**src/rtl/seg7_scan.sv**
```systemverilog
// Four-digit 7-segment scan driver: rotates one 3-bit digit code per slot onto A/B/C with an active-low digit select.
// Optional leading-zero suppression is compiled in with SEG7_SCAN_LEADZERO_EN.
module seg7_scan #(
  parameter int unsigned SCAN_DIV = 50000,
  parameter int unsigned DIV_W    = 16
) (
  input  logic        CLK,
  input  logic        RST_N,
  input  logic        EN,
  input  logic        LOAD,
  input  logic [11:0] DATA,
  input  logic [3:0]  BLANK,
  output logic        A,
  output logic        B,
  output logic        C,
  output logic [3:0]  DIGIT_SEL,
  output logic        TICK
);

  localparam logic [DIV_W-1:0] LP_LAST = DIV_W'(SCAN_DIV - 1);

  logic [11:0]      r_shadow;
  logic [DIV_W-1:0] r_cnt;
  logic [1:0]       r_idx;
  logic [2:0]       r_abc;
  logic [3:0]       r_sel;
  logic             r_tick;

  logic [1:0] w_idx_next;
  logic [2:0] w_digit;
  logic [3:0] w_lz_dark;
  logic       w_dark;
  logic       w_boundary;

`ifdef SEG7_SCAN_LEADZERO_EN
  // Digit k goes dark when it and every more-significant digit are zero; digit 0 always shows.
  logic w_z1, w_z2, w_z3;
  assign w_z1      = (r_shadow[5:3]  == 3'd0);
  assign w_z2      = (r_shadow[8:6]  == 3'd0);
  assign w_z3      = (r_shadow[11:9] == 3'd0);
  assign w_lz_dark = {w_z3, w_z3 & w_z2, w_z3 & w_z2 & w_z1, 1'b0};
`else
  assign w_lz_dark = '0;
`endif

  always_comb begin
    w_idx_next = r_idx + 2'd1;
    w_digit    = r_shadow[2:0];
    case (w_idx_next)
      2'd0: w_digit = r_shadow[2:0];
      2'd1: w_digit = r_shadow[5:3];
      2'd2: w_digit = r_shadow[8:6];
      2'd3: w_digit = r_shadow[11:9];
      default: w_digit = r_shadow[2:0];
    endcase
    w_dark     = BLANK[w_idx_next] | w_lz_dark[w_idx_next];
    w_boundary = (r_cnt == LP_LAST);
  end

  // The boundary reads the pre-edge shadow, so a LOAD on that same edge shows up one frame later.
  always_ff @(posedge CLK or negedge RST_N) begin
    if (!RST_N) begin
      r_shadow <= '0;
      r_cnt    <= '0;
      r_idx    <= 2'd3;
      r_abc    <= '0;
      r_sel    <= '1;
      r_tick   <= 1'b0;
    end else begin
      if (LOAD) begin
        r_shadow <= DATA;
      end
      if (!EN) begin
        r_cnt  <= '0;
        r_sel  <= '1;
        r_tick <= 1'b0;
      end else if (w_boundary) begin
        r_cnt  <= '0;
        r_idx  <= w_idx_next;
        r_abc  <= w_digit;
        r_sel  <= w_dark ? 4'b1111 : ~(4'b0001 << w_idx_next);
        r_tick <= 1'b1;
      end else begin
        r_cnt  <= r_cnt + 1'b1;
        r_tick <= 1'b0;
      end
    end
  end

  assign A         = r_abc[2];
  assign B         = r_abc[1];
  assign C         = r_abc[0];
  assign DIGIT_SEL = r_sel;
  assign TICK      = r_tick;

endmodule

```
**config.mk**
```make
export PLATFORM = asap7
export DESIGN_NAME = seg7_scan
export DESIGN_NICKNAME = d
export VERILOG_FILES = /design/src/rtl/seg7_scan.sv
export SDC_FILE = /design/constraint.sdc
export NUM_CORES = 1
export LEC_CHECK = 0
export ABC_AREA = 1
export BUFFER_PORTS_ARGS = -buffer_cell BUFx2_ASAP7_75t_R
export CORE_ASPECT_RATIO = 0.7
export CORE_UTILIZATION = 42
export CORNER = BC
export DETAILED_ROUTE_END_ITERATION = 12
export GPL_ROUTABILITY_DRIVEN = 1
export GPL_TIMING_DRIVEN = 0
export HOLD_SLACK_MARGIN = 15.0
export SETUP_SLACK_MARGIN = 50.0
export SYNTH_ARGS = -nofsm -noshare
export SYNTH_HDL_FRONTEND = slang
export SYNTH_SLANG_ARGS = --single-unit
export TNS_END_PERCENT = 5
```
**constraint.sdc**
```tcl
# times in ps, capacitances in fF
create_clock -name CLK -period 210 [get_ports CLK]
set_input_delay 10.5 -clock CLK [delete_from_list [all_inputs] [get_ports CLK]]
set_output_delay 10.5 -clock CLK [all_outputs]
set_load 1 [all_outputs]
```
======== Word level (Yosys, flattened, before mapping) ========
Index checks and enable logic that the tools add are counted.
operators by class
  shifts and indexed selects .............. 1
  reductions and logical operators ........ 2
  add/subtract/negate cells ............... 2
  multiplexer cells ....................... 12
  equality and inequality tests ........... 5
  order comparisons ....................... 1
  bitwise gates (word level) .............. 2
operator list
  kind                                                         count
  2-to-1 mux 16 bit                                            2
  adder 16 x 1 -> 16 bit (second input constant)               1
  == test 16 bit (second input constant)                       1
  2-to-1 mux 4 bit                                             3
  case mux 3 bit (4 select lines)                              1
  binary-select mux 1 bit (select 2 bit)                       2
  == test 2 bit (second input constant)                        2
  2-to-1 mux 1 bit                                             4
  NOT 4 bit                                                    1
  << shifter 1 x 2 -> 4 bit (first input constant)             1
  less-than comparator 2 x 3 -> 1 bit (second input constant)  1
  adder 2 x 1 -> 2 bit (second input constant)                 1
  == test 2 x 1 -> 1 bit (second input constant)               1
  logical NOT 2 bit                                            1
  != test 2 x 1 -> 1 bit (second input constant)               1
  AND reduction 2 bit                                          1
  bitwise OR 1 bit                                             1
storage, ports and cells
  input port bits ......................... 20
  register bits ........................... 38
  output and inout port bits .............. 8

======== Logic depth before layout (Yosys ltp) ========
Gate-level depths: netlist of the first run.
  depth in word-level cells ............... 7
  mapped depth ............................ 7
  gate-level depth less buffers ........... 7

======== Least setup slack after synthesis of the first run ========
Ideal clock, no wire load.
  kind .................................... register to register
  start point ............................. register r_cnt[12]
  end point ............................... register r_abc[0]
  library setup time ...................... 15.0 ps
  slack ................................... 48.0 ps
  arrival time ............................ 147.0 ps
  stages on the path, launching flop included .. 8
  path buffers ............................ 0
  cells stage by stage .................... DFFASRHQNx1 > NAND2x1 > INVx1 > NAND2x1 > NOR2x1 > NAND2x1 > OAI21x1 > NAND2x1
on the way
  longest elaborated chain between the ends .. 2
ends and longest elaborated chain
  element                               RTL line  text
  start, declared                       23        logic [DIV_W-1:0] r_cnt;
  start signal, assigned                84        r_cnt <= r_cnt + 1'b1;
  == test 16 bit                        57        w_boundary = (r_cnt == LP_LAST);
  AND reduction 2 bit (no source line)  --
  end signal, assigned                  80        r_abc <= w_digit;
  end, declared                         25        logic [2:0] r_abc;
Every way passes these cells.
A chain may end at the register's enable or synchronous reset.

======== Worst setup path after layout of the first run ========
  start point ............................. register r_cnt[9]
  end point ............................... register r_cnt[4]
on the way
  longest elaborated chain between the ends .. 3
ends and longest elaborated chain
  element            RTL line  text
  == test 16 bit     57
  2-to-1 mux 16 bit  77        end else if (w_boundary) begin
  2-to-1 mux 16 bit  73        if (!EN) begin
Every way passes these cells.

==> results of run 1 <==
layer usage:
layer,track usage (%),up-vias,part of all wire (%)
M3,12.7,102,43
M4,2.40,22,7.7
M7,0,-,0
M5,1.65,0,2.1
M1,-,1035,-
M6,0,0,0
M2,19.2,1401,47
path summary, 6_finish.rpt:
kind / endpoint / slack, ps / cells after the start
hold / removal: r_shadow[10] / 16 / 5
setup / recovery: r_cnt[4] / 40 / 5
max in group asynchronous: r_abc[2] / 141 / 6
hold reg to reg: r_abc[0] / 46 / 3
setup reg to reg: r_cnt[4] / 40 / 5
min in group asynchronous: DIGIT_SEL[3] / 25 / 6
Yosys cell counts:
master,number,area [sq um]
AND2x2,4,0.350
AND3x1,7,0.612
AO21x1,15,1.31
AOI21x1,7,0.816
BUFx2,5,0.365
BUFx3,2,0.175
BUFx6f,1,0.146
DFFASRHQNx1,38,14.4
INVx1,32,1.40
INVx2,4,0.233
NAND2x1,48,4.20
NAND2x2,1,0.146
NAND3x1,11,1.76
NOR2x1,48,4.20
NOR2x2,4,0.583
NOR3x1,13,2.08
OA21x2,1,0.102
OAI21x1,8,0.933
OR2x2,1,0.0875
OR4x1,2,0.204
TIEHIx1,1,0.0437
XOR2x2,2,0.321
where the power goes:
group          internal, mW  total (mW)  switching [mW]
Combinational        0.0500      0.0994          0.0494
Clock                 0.121       0.214          0.0926
Sequential            0.192       0.203          0.0109
cell families after synthesis:
group	share of synthesized area, %
buf+inv	6.72
xor+xnor	0.930
simple gates	41.3
compound gates	9.18
flops	41.8
other cells	0.127
layout make-up:
| type | count | area (sq um) |
|---|---|---|
| inverters | 36 | 1.63 |
| plain buffers | 8 | 0.685 |
| tie cells | 38 | 1.66 |
| well taps | 54 | 1.57 |
| multi-input cells | 172 | 17.8 |
| clock buffers | 8 | 1.04 |
| fillers | 458 | 32.4 |
| repair buffers | 100 | 7.52 |
| flip-flops and latches | 38 | 14.4 |
cells in the final DEF, fill, tap and decap left out:
master | synthesis | layout
BUFx2 | 5 | 93
NOR2x1 | 48 | 48
NAND2x1 | 48 | 46
DFFASRHQNx1 | 38 | 38
TIEHIx1 | 1 | 38
INVx1 | 32 | 32
AO21x1 | 15 | 15
NOR3x1 | 13 | 13
BUFx3 | 2 | 13
NAND3x1 | 11 | 11
OAI21x1 | 8 | 8
AOI21x1 | 7 | 7
AND3x1 | 7 | 7
BUFx4 | 0 | 5
NOR2x2 | 4 | 4
INVx2 | 4 | 4
AND2x2 | 4 | 4
NAND2x2 | 1 | 3
BUFx8 | 0 | 3
XOR2x2 | 2 | 2
BUFx6f | 1 | 2
OR4x1 | 2 | 2
OA21x2 | 1 | 1
OR2x2 | 1 | 1
per-stage QoR:
step / std cells / worst slack (ps) / util, % / hold slack [ps]
after floorplan: 292 / 48.2 / - / -15.3
after global placement: 372 / 35.5 / 50.3 / 24.4
after detailed placement: 372 / 34.2 / 50.3 / 24.5
after CTS: 451 / 37.9 / 58.5 / 15.2
after global routing: 454 / 33.7 / 58.9 / 15.3
final: 454 / 39.8 / 58.9 / 15.7
registers in the layout, summed over array words and instances, names as in the netlist:
name       count
DIGIT_SEL      4
r_cnt         16
r_abc          3
TICK           1
r_idx          2
r_shadow      12
worst max-delay path, stage by stage (launching register included):
cell         delay (ps)
DFFASRHQNx1          52
NOR2x1               21
NAND2x1              15
NOR2x1               17
AOI21x1              26
AND3x1               24
what timing repair did:
item | CTS | global route
hold endpoints to repair | 63 | 0
cloned | 0 | 0
pin swaps | 3 | 4
setup endpoints to repair | 20 | 21
hold buffers | 62 | 0
setup buffers | 9 | 3
resized for setup | 1 | 0
==> results.sh, run 1 <==
export IMPL_status="finished clean"
export IMPL_period_share_pct=81.1
export IMPL_drt_iter0_drc=52
export IMPL_firstDrtPassIters=4
export IMPL_drv_slew=0
export IMPL_slew_headroom_pct=65.2
export IMPL_fmax_ghz=5.87
export IMPL_avgSynthCellArea_sq_um=0.135
export IMPL_n_antenna_cell=0
export IMPL_nNetsFinal=419
export IMPL_syn_inst=255
export IMPL_max_slew_worst_pin_slew_ps=111
export IMPL_ys_seq_elements=38
export IMPL_vdd_drop_max_v=0.00456
export IMPL_max_clock_path_buffers=2
export IMPL_clk_latency_ps=42
export IMPL_synth_cell_types=22
export IMPL_drv_cap=0
export IMPL_cts_buffers_inserted=5
export IMPL_cts_tree="built"
export IMPL_grt_pass1_wl_microns=1130
export IMPL_finalClockSkew_ps=2.28
export IMPL_placed_area_sq_um=39.6
export IMPL_cp_end_kind="flop"
export IMPL_finalSetupViolations=0
export IMPL_vias=2560
export IMPL_die_area_sq_um=123
export IMPL_grt_max_degree=33
export IMPL_powerDensity_nw_per_um2=11100
export IMPL_finalSetupTns_ps=0
export IMPL_place_congestion=0.540
export IMPL_rows=27
export IMPL_layout_drive_gt1_share_pct=33.8
export IMPL_cts_root_buf="BUFx4"
export IMPL_viasPerCell=5.64
export IMPL_cts_htree_levels=2
export IMPL_core_area_sq_um=78.7
export IMPL_dp_hpwl_microns=464
export IMPL_p_leak_nw=22.7
export IMPL_grt_pass1_vias=2431
export IMPL_post_drt_wl_per_cell_microns=1.48
export IMPL_wl_m3_microns=286
export IMPL_crit_type="flop to flop"
export IMPL_ys_seq_area_share_pct=41.8
export IMPL_fin_crit_ps=170
export IMPL_required_ps=239
export IMPL_io_pins=28
export IMPL_grt_overflow=0
export IMPL_m2_length_microns=318
export IMPL_start_kind="flop"
export IMPL_cts_clk_slew_worst_paths_ps=17
export IMPL_portBuffers=26
export IMPL_yosysWarnings=1
export IMPL_hold_start="DATA[10]"
export IMPL_fp_dieH_microns=9.58
export IMPL_grt_usage_pct=7.33
export IMPL_cts_sinks=38
export IMPL_cp_arrival_ps=199
export IMPL_totalPowerFinal_uw=516
export IMPL_worstReg2RegStart="r_cnt[9]"
export IMPL_routed_wl_microns=672
export IMPL_wl_m4_microns=52
export IMPL_start_util_pct=43.8
export IMPL_antenna_left=0
export IMPL_drc=0
export IMPL_worstPathMaxFanout=6
export IMPL_rsz0062_at_grt="yes"
export IMPL_die_w_microns=12.8
export IMPL_syn_to_final_growth_pct=34.4
export IMPL_hold_viol=0
export IMPL_synth_cell_area_sq_um=34.5
export IMPL_holdCritPathClass="input pin to flop"
export IMPL_fin_area_sq_um=46.3
export IMPL_crit_start="r_cnt[9]"
No activity file was read; power rests on OpenSTA's default activity.
==> run 2: changes to the inputs <==
--- a/config.mk
+++ b/config.mk
@@ -5,7 +5,7 @@
 export SDC_FILE = /design/constraint.sdc
 export NUM_CORES = 1
 export LEC_CHECK = 0
-export ABC_AREA = 1
+export ABC_AREA = 0
 export BUFFER_PORTS_ARGS = -buffer_cell BUFx2_ASAP7_75t_R
 export CORE_ASPECT_RATIO = 0.7
 export CORE_UTILIZATION = 42
==> constraint.sdc (replaced) <==
# times in ps, capacitances in fF
create_clock -name CLK -period 160 [get_ports CLK]
set_input_delay 8 -clock CLK [delete_from_list [all_inputs] [get_ports CLK]]
set_output_delay 8 -clock CLK [all_outputs]
set_load 1 [all_outputs]
==> run 2 against run 1 <==
Net effect: the run now ends with setup timing unresolved; largest power group is now registers; sequential share of layout area rose by 6.0 points; total power rose by 19%; sequential power rose by 30%; critical path type unchanged; maximum frequency fell by 9.1%; sequential cell count did not move; largest cell class is now sequential cells; final cell count fell by 17%; critical path depth rose by 1; final area fell by 16%.
==> results.sh, run 2 <==
export IMPL_status="finished with violations"
export IMPL_violations="setup timing"
export IMPL_dp_slack_ps=-33.7
export IMPL_rows=24
export IMPL_fin_area_sq_um=38.9
export IMPL_clk_latency_ps=38
export IMPL_cp_end_kind="flop"
export IMPL_yosys_area_share_simple_pct=23.7
export IMPL_slew_headroom_pct=66.6
export IMPL_yosys_area_top_type="DFFASRHQNx1"
export IMPL_io_pins=28
export IMPL_hold_viol=0
export IMPL_max_clock_path_buffers=2
export IMPL_drc=0
export IMPL_vias=2233
export IMPL_vdd_drop_max_v=0.00393
export IMPL_nNetsFinal=347
export IMPL_synth_top_cell_area_share_pct=52.8
export IMPL_largest_reg_flops=16
export IMPL_grt_overflow=0
export IMPL_crit_type="flop to flop"
export IMPL_finalClockSkew_ps=3.32
export IMPL_rsz0062_at_grt="yes"
export IMPL_synth_compound_area_share_pct=14.3
export IMPL_finalSetupTns_ps=-388
export IMPL_period_share_pct=117
export IMPL_cts_htree_levels=2
export IMPL_cts_sinks=38
export IMPL_cts_clk_slew_worst_paths_ps=25
export IMPL_synth_comb_area_leader="simple AND/OR/NAND/NOR gates"
export IMPL_fillCellCount=376
export IMPL_layout_drive_gt1_share_pct=45.7
export IMPL_yosysWarnings=1
export IMPL_start_kind="flop"
export IMPL_powerDensity_nw_per_um2=15800
export IMPL_die_area_sq_um=102
export IMPL_synth_area_leaders="DFFASRHQNx1 53%, NAND2x1 5.8%, AND3x1 3.9%, OA211x2 3.9%, AO21x1 3.5%"
export IMPL_post_drt_wl_per_cell_microns=1.53
export IMPL_start_util_pct=44.0
export IMPL_regArea_sq_um=14.4
export IMPL_cts_buffers_inserted=5
export IMPL_die_w_microns=11.6
export IMPL_holdCritPathClass="input pin to flop"
export IMPL_synthAdderAreaFrac_pct=0
export IMPL_finalSetupViolations=22
export IMPL_synthTopCellsByCount="38 x DFFASRHQNx1, 22 x INVx1, 18 x NAND2x1"
export IMPL_dp_hpwl_microns=359
export IMPL_drv_cap=0
export IMPL_syn_inst=180
export IMPL_avgSynthCellArea_sq_um=0.151
export IMPL_grt_usage_pct=7.24
export IMPL_place_congestion=0.515
export IMPL_cp_arrival_ps=214
export IMPL_rrSetupSlack_ps=-27
export IMPL_ys_flop_type="DFFASRHQNx1"
export IMPL_viasPerCell=5.94
export IMPL_fp_dieH_microns=8.74
export IMPL_synth_xor_area_share_pct=1.87
export IMPL_ys_seq_area_share_pct=52.8
export IMPL_drv_slew=0
export IMPL_worst_slack_ps=-27.3
export IMPL_syn_to_final_growth_pct=42.7
export IMPL_core_area_sq_um=61.9
export IMPL_placed_area_sq_um=32.3
export IMPL_cts_tree="built"
export IMPL_grt_pass1_vias=2005
export IMPL_required_ps=186
export IMPL_synth_most_common_cell="DFFASRHQNx1"
export IMPL_fmax_ghz=5.34
export IMPL_synth_cell_types=25
export IMPL_cts_root_buf="BUFx2"
export IMPL_final_common_cell="BUFx2"
export IMPL_async_reset_ff_share_pct=100
export IMPL_drt_iter0_drc=53
export IMPL_antenna_left=0
export IMPL_max_slew_worst_pin_slew_ps=107
export IMPL_worstPathMaxFanout=7
export IMPL_ys_seq_elements=38
export IMPL_routed_wl_microns=575
export IMPL_synth_cell_area_sq_um=27.3
export IMPL_p_leak_nw=20.6
export IMPL_grt_max_degree=33
export IMPL_final_cell_mix="98 x BUFx2, 38 x DFFASRHQNx1, 38 x TIEHIx1"
export IMPL_top_register="r_cnt"
export IMPL_fin_crit_ps=187
export IMPL_multi_input_area_sq_um=10.9
export IMPL_grt_pass1_wl_microns=937
export IMPL_portBuffers=27
export IMPL_n_antenna_cell=0
export IMPL_firstDrtPassIters=2
[run 2: changes by cell type in the layout (fill, tap and decap cells not counted), moves of 6 or more]
cell / previous run / this run
AOI21x1: 7 / 1
INVx1: 32 / 22
NAND2x1: 46 / 18
NAND3x1: 11 / 0
NOR2x1: 48 / 8
NOR3x1: 13 / 0
OA211x2: 0 / 9
OR3x1: 0 / 8
[run 2: routing by layer]
layer	part of all wire [%]	track usage [%]	wire, microns	up-vias
M7	0	0	0	-
M6	0	0	0	0
M5	3.7	2.36	21	0
M4	8.5	2.28	49	23
M3	44	12.4	255	100
M2	43	18.8	248	1251
M1	-	-	-	859
[run 2: final cells by class]
type / instances / area share (%)
plain buffers: 9 / 2.47
clock buffers: 8 / 2.17
inverters: 22 / 2.47
flip-flops and latches: 38 / 37.0
repair buffers: 103 / 19.9
tie cells: 38 / 4.27
multi-input cells: 110 / 28.0
well taps: 48 / 3.60
[run 2: through the flow]
| stage | std cells | hold WS (ps) | utilization [%] | power, mW |
|---|---|---|---|---|
| after global routing | 376 | 16.0 | 62.8 | 0.634 |
| after CTS | 372 | 15.1 | 62.2 | 0.615 |
| after floorplan | 217 | -17.8 | - | 0.316 |
| after global placement | 292 | 21.8 | 52.1 | 0.340 |
| final | 376 | 16.9 | 62.8 | 0.615 |
| after detailed placement | 292 | 22.0 | 52.1 | 0.340 |
[run 2: power by group]
group | switching [mW] | internal (mW)
Sequential | 0.00814 | 0.255
Combinational | 0.0505 | 0.0630
Clock | 0.118 | 0.120
[run 2: cell families after synthesis]
kind of cell,count (synthesis)
XOR/XNOR,3
AO/OA/AOI/OAI,36
other,1
flip-flops,38
AND/OR/NAND/NOR,71
buffers and inverters,31
[run 2: timing repair]
action	CTS	global route
endpoints found under the hold margin	72	1
setup buffers	5	3
gates cloned	1	0
hold buffers	66	1
gates resized for setup	8	1
setup endpoints to repair	32	33
pin swaps	18	11
[run 2: critical path: stages (launching register included)]
cell and delay (ps):
DFFASRHQNx1 51, OR4x1 33, BUFx6f 17, OR3x1 24, BUFx6f 17, OAI21x1 9
AND3x2 21
[run 2: final timing paths]
kind,cells past startpoint,end,start
max in group asynchronous,6,r_abc[1],RST_N
worst max register to register,6,r_cnt[15],r_cnt[2]
worst max-delay path,6,r_cnt[15],r_cnt[2]
worst min register to register,1,DIGIT_SEL[1],DIGIT_SEL[1]
worst min-delay path,6,DIGIT_SEL[0],BLANK[0]
min in group asynchronous,6,DIGIT_SEL[0],RST_N
